**src/rtl/asp_irq_ctrl_pkg.sv**
```systemverilog
// Shared definitions for the ASP interrupt aggregator: BSP line map, CSR word
// offsets and the request FSM encoding.
package asp_irq_ctrl_pkg;

    localparam int BSP_NUM_INTERRUPT_LINES = 4;
    localparam int BSP_AVMM_NUM_IRQ_USED   = 3;
    localparam int BSP_DMA_0_IRQ_BIT       = 0;
    localparam int BSP_KERNEL_IRQ_BIT      = 1;
    localparam int BSP_DMA_1_IRQ_BIT       = 2;

    localparam int IRQ_CSR_STATUS  = 0;
    localparam int IRQ_CSR_MASK    = 1;
    localparam int IRQ_CSR_PENDING = 2;
    localparam int IRQ_CSR_FORCE   = 3;
    localparam int IRQ_CSR_COUNT   = 4;

    localparam int IRQ_STATUS_RAW_LSB   = 16;
    localparam int IRQ_STATUS_VALID_BIT = 32;

    typedef enum logic [1:0] {IRQ_IDLE, IRQ_REQ, IRQ_GAP} irq_fsm_t;

endpackage

```
**src/rtl/asp_irq_ctrl_if.sv**
```systemverilog
// CSR slave bus and host interrupt-request handshake of the ASP interrupt
// aggregator; slave is the aggregator side, master the host side.
interface asp_irq_ctrl_if #(
    parameter int CSR_DATA_W = 64,
    parameter int CSR_ADDR_W = 3,
    parameter int VEC_W      = 2
);
    logic [CSR_ADDR_W-1:0] csr_address;
    logic                  csr_read;
    logic                  csr_write;
    logic [CSR_DATA_W-1:0] csr_writedata;
    logic [7:0]            csr_byteenable;
    logic [CSR_DATA_W-1:0] csr_readdata;
    logic                  csr_readdatavalid;
    logic                  csr_waitrequest;
    logic                  irq_req_valid;
    logic [VEC_W-1:0]      irq_req_vector;
    logic                  irq_req_ready;

    modport slave (
        input  csr_address, csr_read, csr_write, csr_writedata, csr_byteenable,
        input  irq_req_ready,
        output csr_readdata, csr_readdatavalid, csr_waitrequest,
        output irq_req_valid, irq_req_vector
    );

    modport master (
        output csr_address, csr_read, csr_write, csr_writedata, csr_byteenable,
        output irq_req_ready,
        input  csr_readdata, csr_readdatavalid, csr_waitrequest,
        input  irq_req_valid, irq_req_vector
    );
endinterface

```
**src/rtl/asp_irq_rr_arb.sv**
```systemverilog
// Combinational round-robin pick: first set request bit searching upward from
// last_grant+1, wrapping, so the previous winner has the lowest priority.
module asp_irq_rr_arb #(
    parameter int NUM_LINES = 4,
    parameter int VEC_W     = $clog2(NUM_LINES)
) (
    input  logic [NUM_LINES-1:0] req,
    input  logic [VEC_W-1:0]     last_grant,
    output logic [NUM_LINES-1:0] grant_oh,
    output logic [VEC_W-1:0]     grant_idx,
    output logic                 grant_valid
);

    logic [VEC_W-1:0] cand;

    always_comb begin
        grant_oh    = '0;
        grant_idx   = '0;
        grant_valid = 1'b0;
        cand        = '0;
        for (int off = 1; off <= NUM_LINES; off++) begin
            cand = VEC_W'((int'(last_grant) + off) % NUM_LINES);
            if (!grant_valid && req[cand]) begin
                grant_valid    = 1'b1;
                grant_oh[cand] = 1'b1;
                grant_idx      = cand;
            end
        end
    end

endmodule

```
**src/rtl/asp_irq_ctrl.sv**
```systemverilog
// ASP interrupt aggregator: edge-detects source lines into pending bits and
// issues unmasked ones round-robin, one at a time, on a valid/ready port.
module asp_irq_ctrl
    import asp_irq_ctrl_pkg::*;
#(
    parameter int NUM_LINES  = BSP_NUM_INTERRUPT_LINES,
    parameter int NUM_USED   = BSP_AVMM_NUM_IRQ_USED,
    parameter int CSR_DATA_W = 64,
    parameter int CSR_ADDR_W = 3,
    parameter int CNT_W      = 32
) (
    input  logic                 clk,
    input  logic                 reset_n,
    input  logic [NUM_LINES-1:0] irq_in,
    asp_irq_ctrl_if.slave        bus
);

    localparam int VEC_W = $clog2(NUM_LINES);
    localparam logic [NUM_LINES-1:0] USED_MASK = NUM_LINES'((64'd1 << NUM_USED) - 64'd1);

    irq_fsm_t              state, state_nxt;
    logic [NUM_LINES-1:0]  irq_d, pending, mask, rise, set_bits, clr_bits, eligible;
    logic [NUM_LINES-1:0]  grant_oh, req_oh, wr_bits;
    logic [VEC_W-1:0]      grant_idx, vector, last_grant;
    logic                  grant_valid, req_valid, accept, grant_load;
    logic                  wr_mask, wr_pend, wr_force;
    logic [CNT_W-1:0]      count;
    logic [CSR_DATA_W-1:0] byte_bits, rd_word, rdata;
    logic                  rdv;
    logic                  unused_ok;

    for (genvar b = 0; b < CSR_DATA_W / 8; b++) begin : g_be
        assign byte_bits[b*8 +: 8] = {8{bus.csr_byteenable[b]}};
    end

    assign wr_bits  = bus.csr_writedata[NUM_LINES-1:0] & byte_bits[NUM_LINES-1:0];
    assign wr_mask  = bus.csr_write && (bus.csr_address == CSR_ADDR_W'(IRQ_CSR_MASK));
    assign wr_pend  = bus.csr_write && (bus.csr_address == CSR_ADDR_W'(IRQ_CSR_PENDING));
    assign wr_force = bus.csr_write && (bus.csr_address == CSR_ADDR_W'(IRQ_CSR_FORCE));

    // A set in the same cycle as a clear of the same bit must win, so no edge is lost.
    assign rise     = irq_in & ~irq_d & USED_MASK;
    assign set_bits = rise | (wr_force ? wr_bits : '0);
    assign clr_bits = (wr_pend ? wr_bits : '0) | (accept ? req_oh : '0);
    assign eligible = pending & ~mask;

    asp_irq_rr_arb #(
        .NUM_LINES (NUM_LINES),
        .VEC_W     (VEC_W)
    ) u_arb (
        .req         (eligible),
        .last_grant  (last_grant),
        .grant_oh    (grant_oh),
        .grant_idx   (grant_idx),
        .grant_valid (grant_valid)
    );

    always_ff @(posedge clk or negedge reset_n) begin
        if (!reset_n) begin
            irq_d   <= '0;
            pending <= '0;
            mask    <= '0;
        end else begin
            irq_d   <= irq_in;
            pending <= ((pending & ~clr_bits) | set_bits) & USED_MASK;
            if (wr_mask) begin
                mask <= ((mask & ~byte_bits[NUM_LINES-1:0]) | wr_bits) & USED_MASK;
            end
        end
    end

    always_ff @(posedge clk or negedge reset_n) begin
        if (!reset_n) begin
            state <= IRQ_IDLE;
        end else begin
            state <= state_nxt;
        end
    end

    always_comb begin
        state_nxt = state;
        case (state)
            IRQ_IDLE: if (grant_valid) state_nxt = IRQ_REQ;
            IRQ_REQ:  if (bus.irq_req_ready) state_nxt = IRQ_GAP;
            IRQ_GAP:  state_nxt = IRQ_IDLE;
            default:  state_nxt = IRQ_IDLE;
        endcase
    end

    always_comb begin
        req_valid  = (state == IRQ_REQ);
        accept     = req_valid && bus.irq_req_ready;
        grant_load = (state == IRQ_IDLE) && grant_valid;
    end

    // Vector and its one-hot stay frozen for the whole REQ phase regardless of mask/pending.
    always_ff @(posedge clk or negedge reset_n) begin
        if (!reset_n) begin
            vector     <= '0;
            req_oh     <= '0;
            last_grant <= VEC_W'(NUM_LINES - 1);
            count      <= '0;
        end else begin
            if (grant_load) begin
                vector <= grant_idx;
                req_oh <= grant_oh;
            end
            if (accept) begin
                last_grant <= vector;
                count      <= count + 1'b1;
            end
        end
    end

    always_comb begin
        rd_word = '0;
        case (bus.csr_address)
            CSR_ADDR_W'(IRQ_CSR_STATUS): begin
                rd_word[NUM_LINES-1:0]                     = pending;
                rd_word[IRQ_STATUS_RAW_LSB +: NUM_LINES]   = irq_in;
                rd_word[IRQ_STATUS_VALID_BIT]              = req_valid;
            end
            CSR_ADDR_W'(IRQ_CSR_MASK):    rd_word[NUM_LINES-1:0] = mask;
            CSR_ADDR_W'(IRQ_CSR_PENDING): rd_word[NUM_LINES-1:0] = pending;
            CSR_ADDR_W'(IRQ_CSR_COUNT):   rd_word[CNT_W-1:0]     = count;
            default:                      rd_word = '0;
        endcase
    end

    always_ff @(posedge clk or negedge reset_n) begin
        if (!reset_n) begin
            rdv   <= 1'b0;
            rdata <= '0;
        end else begin
            rdv   <= bus.csr_read;
            rdata <= bus.csr_read ? rd_word : '0;
        end
    end

    assign bus.csr_readdata      = rdata;
    assign bus.csr_readdatavalid = rdv;
    assign bus.csr_waitrequest   = 1'b0;
    assign bus.irq_req_valid     = req_valid;
    assign bus.irq_req_vector    = vector;

    assign unused_ok = ^{bus.csr_writedata[CSR_DATA_W-1:NUM_LINES], byte_bits[CSR_DATA_W-1:NUM_LINES]};

endmodule

```
**src/flat_wrapper.sv**
```systemverilog
// flat-port wrapper written by rule: the top's interface ports become plain ports
module asp_irq_ctrl_flat import asp_irq_ctrl_pkg::*;
#(
    parameter int NUM_LINES  = BSP_NUM_INTERRUPT_LINES,
    parameter int NUM_USED   = BSP_AVMM_NUM_IRQ_USED,
    parameter int CSR_DATA_W = 64,
    parameter int CSR_ADDR_W = 3,
    parameter int CNT_W      = 32
)
  (clk, reset_n, irq_in, bus_csr_address, bus_csr_read, bus_csr_write, bus_csr_writedata, bus_csr_byteenable, bus_irq_req_ready, bus_csr_readdata, bus_csr_readdatavalid, bus_csr_waitrequest, bus_irq_req_valid, bus_irq_req_vector);
  asp_irq_ctrl_if #(.CSR_DATA_W(CSR_DATA_W), .CSR_ADDR_W(CSR_ADDR_W), .VEC_W(2)) bus_i ();
  input  logic clk;
  input  logic reset_n;
  input  logic [NUM_LINES-1:0] irq_in;
  input wire logic [$bits(bus_i.csr_address)-1:0] bus_csr_address;
  input wire logic [$bits(bus_i.csr_read)-1:0] bus_csr_read;
  input wire logic [$bits(bus_i.csr_write)-1:0] bus_csr_write;
  input wire logic [$bits(bus_i.csr_writedata)-1:0] bus_csr_writedata;
  input wire logic [$bits(bus_i.csr_byteenable)-1:0] bus_csr_byteenable;
  input wire logic [$bits(bus_i.irq_req_ready)-1:0] bus_irq_req_ready;
  output wire logic [$bits(bus_i.csr_readdata)-1:0] bus_csr_readdata;
  output wire logic [$bits(bus_i.csr_readdatavalid)-1:0] bus_csr_readdatavalid;
  output wire logic [$bits(bus_i.csr_waitrequest)-1:0] bus_csr_waitrequest;
  output wire logic [$bits(bus_i.irq_req_valid)-1:0] bus_irq_req_valid;
  output wire logic [$bits(bus_i.irq_req_vector)-1:0] bus_irq_req_vector;
  assign bus_i.csr_address = bus_csr_address;
  assign bus_i.csr_read = bus_csr_read;
  assign bus_i.csr_write = bus_csr_write;
  assign bus_i.csr_writedata = bus_csr_writedata;
  assign bus_i.csr_byteenable = bus_csr_byteenable;
  assign bus_i.irq_req_ready = bus_irq_req_ready;
  assign bus_csr_readdata = bus_i.csr_readdata;
  assign bus_csr_readdatavalid = bus_i.csr_readdatavalid;
  assign bus_csr_waitrequest = bus_i.csr_waitrequest;
  assign bus_irq_req_valid = bus_i.irq_req_valid;
  assign bus_irq_req_vector = bus_i.irq_req_vector;
  asp_irq_ctrl #(.NUM_LINES(NUM_LINES), .NUM_USED(NUM_USED), .CSR_DATA_W(CSR_DATA_W), .CSR_ADDR_W(CSR_ADDR_W), .CNT_W(CNT_W)) u_core (.clk(clk), .reset_n(reset_n), .irq_in(irq_in), .bus(bus_i));
endmodule
```
**config.mk**
```make
export PLATFORM = ihp-sg13g2
export DESIGN_NAME = asp_irq_ctrl_flat
export DESIGN_NICKNAME = d
export VERILOG_FILES = /design/src/rtl/asp_irq_ctrl_pkg.sv /design/src/rtl/asp_irq_ctrl_if.sv /design/src/rtl/asp_irq_rr_arb.sv /design/src/rtl/asp_irq_ctrl.sv /design/src/flat_wrapper.sv
export SDC_FILE = /design/constraint.sdc
export NUM_CORES = 1
export LEC_CHECK = 0
export BUFFER_PORTS_ARGS = -buffer_cell sg13g2_buf_4
export CORE_UTILIZATION = 40
export DETAILED_ROUTE_END_ITERATION = 10
export PLACE_DENSITY = 0.77
export SLEW_MARGIN = 0
export SYNTH_ARGS = -nofsm -noshare
export SYNTH_HDL_FRONTEND = slang
export SYNTH_SLANG_ARGS = --single-unit
```
**constraint.sdc**
```tcl
create_clock -name clk -period 1.25 [get_ports clk]
set_input_delay 0.25 -clock clk [delete_from_list [all_inputs] [get_ports clk]]
set_output_delay 0.25 -clock clk [all_outputs]
set_load 0.03 [all_outputs]
```
==> results.md, run 1 <==
- Status: complete, but fails checks
- Violated checks: fanout limit
- Final hold vios: 0
- Setup TNS Final: 0 ns
- Slew headroom: ~90%
- Number of remaining DRC errors: 0
- Min Tclk post-route: 1.18 ns
- Mean Syn Cell Area: approximately 20 um^2
- RR Startpoint: u_core.state[0]
- Final WL: 10.8 mm
- Nets: between 500 and 600
- CP Data Arrival Time: 1.40 ns
- Period utilisation layout: 94.8%
- Vias/cell: 5.52
- Wirelength per Cell: 24.2 um
- Port-buffer cells: 52
- Hold WC Path Type: in2reg
- Pwr Total: around 6400 uW
- Worst R2R Path Depth: 5
- Share of layout cells above drive strength 1: between 15 and 20%
- Pin count of the biggest net entering global routing: 17
- Reg-to-reg endpoint: u_core.count[31]
- Number of max-cap violations: 0
- Reg2Reg Setup Slack: roughly 0.1 ns
- YS warnings: 1
- Core area: around 0.015 mm^2
- CP Class: in2reg
- Clk pin slew, worst setup/hold paths: 0.03 ns
- Drt pass-1 iters: 4
- Max frequency: ~840 MHz
- Vias: around 2500
- P per Cell Area: 798 mW/mm^2
- Placed cell areas: 0.00746 mm^2
- RSZ-0062 raised after global routing: no
- Gpl congestion: 0.563
- Sequential fraction of the synthesis area: 63.1%
- Clock Root Buffer: buf_4
- Die ar.: 0.0260 mm^2
- N_taps: 0
- Library cells used by synthesis: 29
- # rows: 32
- Initial antenna violation count: 0
- CP max FO: 8
- Die W: 161 um
- # clock sinks: 82
- Mapped cell area: 0.00636 mm^2
- Metal2 wire length: 5.78 mm
- DR WL Metal3: 4.74 mm
- DP Wirelength: between 8 and 9 mm
- Worst VDD drop: 37000 uV
- Gr usage total: 5.83%
- Crit start category: input port
- N_diodes: 0
- GRT overflow: 0
- Clock buffer depth: 2
- Setup violators final: 0
- Pins over their fanout limit: 1
- Post-synthesis register bit count: 82
- Critical Path End Type: flip-flop
- Setup crit end: u_core.bus.csr_readdata[11]
- CTS buffer count: 17
- Num ports: 153
- Max-slew violations: 0
- Final instance area: around 0.008 mm^2
- Die height: 161 um
- Launch point of the worst path: bus_csr_read
- Metal4 wire length: approximately 240 um
- Max H-tree Level: 4
- Clk Latency, worst-skew pair: 0.34 ns
- Pleak: 0.507 uW
- First-pass GRT wire length: between 15 and 20 mm
- Clk_skew: 0.00384 ns
- Initial Utilization: 41.8%
- P&R area growth vs syn: 26.4%
- Post-Syn Instances: 317
- Number of global-route vias before repair: 2672
- Clock tree from TritonCTS: done
- Iter 0 DRT Violations: 139
- Slew @ Worst Pin: between 0.2 and 0.3 ns
- Critical path data required time: 1.47 ns
- Routed Antenna Nets: 0
[cell usage in the layout (no fill, tap or decap), drive strengths merged, types with 6 or more instances in the layout]
master / netlist / routed
buf: 41 / 120
dfrbpq: 82 / 82
tielo: 1 / 32
and2: 29 / 29
xnor2: 26 / 26
inv: 10 / 24
nand3: 21 / 21
nor2: 14 / 14
nand2: 11 / 11
nor4: 11 / 11
nand4: 9 / 9
a21oi: 8 / 8
nand2b: 6 / 6
nor3: 6 / 6
xor2: 6 / 6
[routing by layer]
| layer | part of all wire (%) | GRT usage, % | vias up |
|---|---|---|---|
| Metal2 | 54 | 14.9 | 1082 |
| Metal4 | 2.2 | 0 | 0 |
| Metal3 | 44 | 9.05 | 50 |
| Metal5 | 0 | 0 | - |
| Metal1 | - | - | 1325 |
[worst max-delay path, cell delays in order]
cell and delay (ns):
dlygate4sd3_1 0.35, buf_4 0.09, nand2b_1 0.08, or2_1 0.13, nor2_1 0.10, buf_8 0.11
buf_1 0.15, and2_1 0.13
[power by group]
| group | total [uW] | switching [uW] | internal [uW] |
|---|---|---|---|
| Sequential | 4030 | 151 | 3880 |
| Combinational | 715 | 405 | 310 |
| Clock | 1680 | 677 | 998 |
| Total | 6420 | 1230 | 5180 |
[worst min-delay path by stage]
stage	startpoint	to	slack (ns)	cells past startpoint
floorplan	u_core.count[31]	u_core.count[31]	0.25	1
global placement	u_core.count[31]	u_core.count[31]	0.27	1
detailed placement	u_core.count[31]	u_core.count[31]	0.28	1
CTS	irq_in[0]	u_core.irq_d[0]	0.001	1
global route	bus_csr_address[1]	u_core.bus.csr_readdata[32]	0.06	2
finish	bus_irq_req_ready	u_core.state[0]	0.08	2
[cells by family after synthesis]
logic type             share of synthesized area (%)
buffers and inverters                           5.56
XOR/XNOR                                        7.30
flip-flops                                      63.1
AO/OA/AOI/OAI                                   3.45
multiplexers                                    1.14
other                                          0.114
AND/OR/NAND/NOR                                 19.3
[repair_timing]
action	in CTS	in global routing
hold buffers	3	1
gates resized for setup	0	6
setup buffers	0	2
endpoints found under the setup margin	0	9
hold endpoints to repair	3	1
[layout make-up]
cell class	instances	area [um^2]
timing repair buffer	107	1280
multi-input combinational	183	2000
fill	800	7170
inverter	10	54.4
clock inverter	14	76.2
clock buffer	17	392
tie	32	232
sequential	82	4020
[synthesized netlist by cell type]
cell      instances  area (um^2)
and4_1            3         43.5
and2_1           29          263
nand4_1           9         98.0
or4_1             1         14.5
a21oi_1           8         72.6
nor4_2            3         65.3
nor3_1            6         54.4
nand3b_1          5         63.5
nor2_1           14          102
nand2b_1          6         54.4
or3_1             3         38.1
inv_1            10         54.4
and3_1            3         38.1
o21ai_1           4         36.3
nor4_1            8         87.1
a22oi_1           4         43.4
dfrbpq_1         82         4020
a221oi_1          2         29.0
nand3_1          21          191
mux2_1            4         72.6
xor2_1            6         87.1
buf_2             1         9.07
a21o_1            3         38.1
nor2b_1           3         27.2
buf_1            40          290
tielo             1         7.26
or2_1             1         9.07
xnor2_1          26          377
nand2_1          11         79.8
[through the flow]
step                setup slack, ns  instances  hold slack, ns  utilization, %
finish                       0.0654        445          0.0818            52.9
global route                0.00450        445          0.0606            52.9
CTS                          0.0411        442         0.00111            52.5
detailed placement           0.0109        408           0.277            49.1
global placement             0.0416        408           0.267            49.1
floorplan                     0.122        348           0.255               -
[sequential cells by signal, indices dropped and copies added, names as in the netlist]
signal / count
u_core.irq_d: 3
u_core.bus.irq_req_vector: 2
u_core.bus.csr_readdata: 33
u_core.count: 32
u_core.bus.csr_readdatavalid: 1
u_core.req_oh: 1
u_core.last_grant: 2
u_core.mask: 3
u_core.pending: 3
u_core.state: 2
(Power assumes the default switching activity.)
==> run 2: changes to the inputs <==
--- a/config.mk
+++ b/config.mk
@@ -5,6 +5,7 @@
 export SDC_FILE = /design/constraint.sdc
 export NUM_CORES = 1
 export LEC_CHECK = 0
+export ABC_AREA = 1
 export BUFFER_PORTS_ARGS = -buffer_cell sg13g2_buf_4
 export CORE_UTILIZATION = 40
 export DETAILED_ROUTE_END_ITERATION = 10
==> results.md, run 2 <==
- Commonest cells post-synth: 82 x dfrbpq_1, 50 x inv_1, 42 x nor2_1
- CP Data Arrival Time: 1.66 ns
- Crit start category: flip-flop
- Violated checks: fanout limit, setup timing
- Min Tclk post-route: ~1.5 ns
- Slew headroom: 88.2%
- Wirelength per Cell: 22.8 um
- Largest register FFs: 33
- Launch point of the worst path: u_core.state[1]
- Slew @ Worst Pin: 0.295 ns
- Clock tree from TritonCTS: done
- First-pass GRT wire length: 18.8 mm
- Initial antenna violation count: 0
- Mapped cell area: 0.00638 mm^2
- Critical Path End Type: flip-flop
- Routed Antenna Nets: 0
- Die W: 161 um
- Pleak: 0.512 uW
- Num ports: 153
- DP Wirelength: 9.14 mm
- Max H-tree Level: 4
- Post-Syn Instances: 358
- Max frequency: approximately 690 MHz
- Clock Root Buffer: buf_4
- Final hold vios: 0
- CTS buffer count: 17
- Pins over their fanout limit: 1
- Die height: 161 um
- Die ar.: 0.0260 mm^2
- P per Cell Area: 820 mW/mm^2
- Flip-flop and latch area: roughly 0.0040 mm^2
- Vias/cell: between 5 and 6
- Multi-input gate area: between 0.0015 and 0.002 mm^2
- Gr usage total: 6.31%
- Synth area leader: dfrbpq_1
- Fill cells: 870
- Final WL: 11.9 mm
- N_taps: 0
- Nets: 592
- Number of remaining DRC errors: 0
- Drt pass-1 iters: 4
- Top_reg_cell synth: dfrbpq_1
- Setup violators final: 19
- Final instance area: around 0.0083 mm^2
- Top cells by area, synth: dfrbpq_1 63%, nor2_1 4.8%, inv_1 4.3%
- Max-slew violations: 0
- Reg-to-reg endpoint: u_core.count[30]
- RSZ-0062 raised after global routing: yes
- RR Startpoint: u_core.state[1]
- # rows: 33
- Period utilisation layout: 117%
- Setup crit end: u_core.count[30]
- Iter 0 DRT Violations: 121
- Clk_skew: roughly 0.0074 ns
- Vias: between 2000 and 3000
- Worst Setup Slack, final: -0.208 ns
- Core area: 0.0157 mm^2
- N_diodes: 0
- CP max FO: 4
- Worst R2R Path Depth: 12
- GRT overflow: 0
- Initial Utilization: 40.7%
- Post-synthesis register bit count: 82
- Number of max-cap violations: 0
- Reg2Reg Setup Slack: -0.21 ns
- Port-buffer cells: 52
- Most frequent cells in the layout: 80 x dfrbpq_1, 61 x inv_1, 59 x buf_1
- Yosys top cell area share: 62.9%
- Clock buffer depth: 2
- Gpl congestion: approximately 0.54
- Hold WC Path Type: in2reg
- Placed Cells: 467
- # clock sinks: 82
- Share of layout cells above drive strength 1: 23.3%
- Sequential fraction of the synthesis area: 62.9%
- Number of global-route vias before repair: around 2900
- Clk Latency, worst-skew pair: 0.33 ns
- Top-count cell post-synth: dfrbpq_1
- Final cell count without fillers: 520
- Pin count of the biggest net entering global routing: 17
- CP Class: reg2reg
- Library cells used by synthesis: 28
- Mean Syn Cell Area: 17.8 um^2
- Pwr Total: roughly 6800 uW
- P&R area growth vs syn: 30.6%
- Critical path data required time: 1.45 ns
- Hold_ws: 0.0913 ns
- Core Util, Final: a little over half
- Commonest non-fill, non-tap cell in the layout: dfrbpq_1
- Status: complete, but fails checks
- YS warnings: 1
- Worst VDD drop: between 8000 and 9000 uV
- Placed cell areas: 0.00758 mm^2
- Clk pin slew, worst setup/hold paths: 0.04 ns
[run 2: what timing repair did]
action                     in CTS  in global routing
hold endpoints to repair        4                  0
pin swaps                       3                  6
hold buffers                    4                  0
setup endpoints to repair      21                 29
resized for setup              14                 14
cloned                          0                  0
setup buffers                  18                 11
[run 2: worst min-delay path by stage]
stage                      start                     endpoint  depth (start not counted)
2_1_floorplan   u_core.count[23]             u_core.count[23]                          1
3_3_place_gp     u_core.count[9]              u_core.count[9]                          1
3_5_place_dp    u_core.count[21]             u_core.count[21]                          1
4_1_cts                irq_in[3]  u_core.bus.csr_readdata[19]                          3
5_1_grt        bus_irq_req_ready              u_core.state[0]                          2
6_report               irq_in[3]  u_core.bus.csr_readdata[19]                          3
[run 2: kinds of logic (layout without fill, tap and decap cells)]
kind of cell | Yosys count | after routing | synth area share [%]
xor gates and xnor gates | 21 | 21 | 4.78
AOI/OAI and AO/OA | 34 | 34 | 5.20
buffers and inverters | 88 | 219 | 8.70
and+or+nand+nor | 130 | 130 | 17.7
DFF | 82 | 82 | 62.9
other | 1 | 32 | 0.114
muxes | 2 | 2 | 0.569
[run 2: final cells by class]
cell class	count	area share (%)
inverters	51	3.42
repair buffers	137	17.5
tie cells	32	2.79
flip-flops and latches	82	48.2
multi-input cells	187	22.5
clock inverters	14	0.914
clock buffers	17	4.70
[run 2: worst max-delay path: stages (launching register included)]
cell	delay (ns)
dfrbpq_2	0.19
inv_2	0.02
nand3_1	0.07
buf_4	0.10
nor2_2	0.06
nand4_1	0.15
nor3_2	0.13
nand4_1	0.12
buf_4	0.12
nor3_2	0.13
nand2_2	0.08
nor2b_2	0.07
xor2_1	0.10
[run 2: metrics by stage]
step	TNS (ns)	setup WS, ns
3_5_place_dp	-6.62	-0.398
5_1_grt	-5.34	-0.329
2_1_floorplan	-4.95	-0.413
3_3_place_gp	-4.96	-0.298
6_report	-2.83	-0.208
4_1_cts	-2.35	-0.180
[run 2: routing by layer]
metal / routed length (um) / track usage, %
Metal3: 5150 / 9.73
Metal2: 6350 / 16.3
Metal5: 0 / 0
Metal4: 376 / 0
[run 2: where the power goes]
| group | internal, uW | switching, uW |
|---|---|---|
| Clock | 997 | 694 |
| Combinational | 468 | 674 |
| Sequential | 3890 | 113 |
| Total | 5360 | 1480 |
==> run 3: changes to the inputs <==
--- a/config.mk
+++ b/config.mk
@@ -14,3 +14,4 @@
 export SYNTH_ARGS = -nofsm -noshare
 export SYNTH_HDL_FRONTEND = slang
 export SYNTH_SLANG_ARGS = --single-unit
+export TNS_END_PERCENT = 30
==> results.md, run 3 (synthesis results as in run 2) <==
- Status: complete, but fails checks
- Violated checks: fanout limit, setup timing
- Max frequency: between 600 and 700 MHz
- Slew @ Worst Pin: 0.325 ns
- Worst hold start: irq_in[3]
- P&R area growth vs syn: 30.9%
- Final WL: about 12 mm
- Period utilisation layout: 119%
- Number of remaining DRC errors: 0
- RR Startpoint: u_core.count[0]
- Port-buffer cells: 52
- Die ar.: ~0.026 mm^2
- N_diodes: 0
- Launch point of the worst path: u_core.count[0]
- Critical Path End Type: flip-flop
- Crit start category: flip-flop
- Hold WC Path Type: in2reg
- Slew headroom: 87.1%
- Largest register FFs: 33
- Min Tclk post-route: 1.49 ns
- Number of max-cap violations: 0
- Vias/cell: 5.25
- Clock tree from TritonCTS: done
- Drt pass-1 iters: 4
- Critical path data required time: 1.46 ns
- Num ports: 153
- # clock sinks: 82
- Worst R2R Path Depth: 11
- Die height: around 160 um
- Slowest CP cell: dfrbpq_1
- Commonest non-fill, non-tap cell in the layout: dfrbpq_1
- GRT overflow: 0
- DR WL Metal3: 5.15 mm
- Worst VDD drop: 16500 uV
- Clock Root Buffer: buf_4
- Hold Crit Depth: 3
- Worst Setup Slack, final: -0.243 ns
- Core Util, Final: 53.3%
- Vias: approximately 2700
- Biggest cell delay along the critical path: 0.18 ns
- RSZ-0062 raised after global routing: yes
- Metal4 wire length: 331 um
- Reg-to-reg endpoint: u_core.count[29]
- Nets: 594
- Core area: 0.0157 mm^2
- Iter 0 DRT Violations: 157
- Clk pin slew, worst setup/hold paths: 0.04 ns
- Pins over their fanout limit: 1
- Most frequent cells in the layout: 82 x dfrbpq_1, 66 x buf_1, 61 x inv_1
- Die W: 161 um
- Final cell count without fillers: 522
- Initial Utilization: between 40 and 50%
- Pin count of the biggest net entering global routing: 17
- CP Class: reg2reg
- Fill cells: 842
- Final hold vios: 0
- Gr usage total: 6.43%
- # rows: 33
- Initial antenna violation count: 0
- Setup violators final: 22
- Gpl congestion: 0.531
- Cells along the critical path: nand3_1 -> buf_1 -> nor2_2 -> nand4_1 -> buf_1 -> nor3_2 -> nand4_1 -> buf_4 -> nor4_2 -> nand2b_1 -> a21oi_1
- Max-slew violations: 0
- Clk_skew: 0.00492 ns
- DP Wirelength: 8.94 mm
- Pwr Total: between 6000 and 7000 uW
- First-pass GRT wire length: 18.8 mm
- Share of layout cells above drive strength 1: 21.6%
- Hold endpoint: u_core.bus.csr_readdata[19]
- Final instance area: 0.00836 mm^2
- P per Cell Area: 819 mW/mm^2
- CP Data Arrival Time: 1.70 ns
- Wirelength per Cell: 22.9 um
- Clk Latency, worst-skew pair: 0.33 ns
- Number of global-route vias before repair: 2891
- Max H-tree Level: 4
- N_taps: 0
- Placed Cells: 472
- Metal2 wire length: around 6.5 mm
- Setup TNS Final: -3.41 ns
- CTS buffer count: 17
- Placed cell areas: 0.00762 mm^2
- Pleak: 0.518 uW
- Routed Antenna Nets: 0
- Clock buffer depth: 2
- CP max FO: 4
- Reg2Reg Setup Slack: -0.24 ns
[run 3: cell types whose count changed in the layout (fill, tap and decap cells not counted), sizes merged]
cell,delta
buf,+2
[run 3: report_power, final]
group / switching [uW] / internal (uW)
sequential: 96.6 / 3890
clock: 703 / 998
combinational: 687 / 477
total: 1490 / 5360
[run 3: timing repair]
item / 4_1_cts / 5_1_grt
pin swaps: 6 / 5
hold buffers: 4 / 0
endpoints found under the setup margin: 20 / 29
setup buffers: 19 / 5
gates resized for setup: 11 / 15
hold endpoints to repair: 4 / 0
[run 3: through the flow]
step           hold WS (ns)  setup slack [ns]
3_5_place_dp          0.274            -0.475
2_1_floorplan         0.260            -0.413
6_report             0.0855            -0.243
4_1_cts              0.0645            -0.217
5_1_grt              0.0535            -0.352
3_3_place_gp          0.273            -0.292
[run 3: layer usage]
metal   share of wire, %  vias up  global-route usage (%)
Metal1                 -     1461                       -
Metal2                54     1221                    16.8
Metal3                43       59                    9.59
Metal4               2.8        2                   0.192
Metal5             0.050        -                       0
[run 3: cell type report]
class | count | area, um^2 | share of cell area [%]
Inverter | 51 | 285 | 3.41
Clock buffer | 17 | 392 | 4.69
Sequential cell | 82 | 4020 | 48.1
Multi-Input combinational cell | 187 | 1880 | 22.4
Timing Repair Buffer | 139 | 1480 | 17.7
Tie cell | 32 | 232 | 2.78
Clock inverter | 14 | 76.2 | 0.912
[run 3: worst max-delay path by stage]
stage	end	slack, ns	cells after the start
after floorplan	u_core.count[30]	-0.41	10
after global placement	u_core.count[16]	-0.29	12
after detailed placement	u_core.count[16]	-0.47	12
after CTS	u_core.count[29]	-0.22	11
after global routing	u_core.count[29]	-0.35	11
final	u_core.count[29]	-0.24	11
[run 3: critical path, delay by kind of cell (launching register included)]
kind	cells	cell delay [ns]
and+or+nand+nor	7	0.78
buffers and inverters	3	0.33
DFF	1	0.18
AOI/OAI and AO/OA	1	0.09
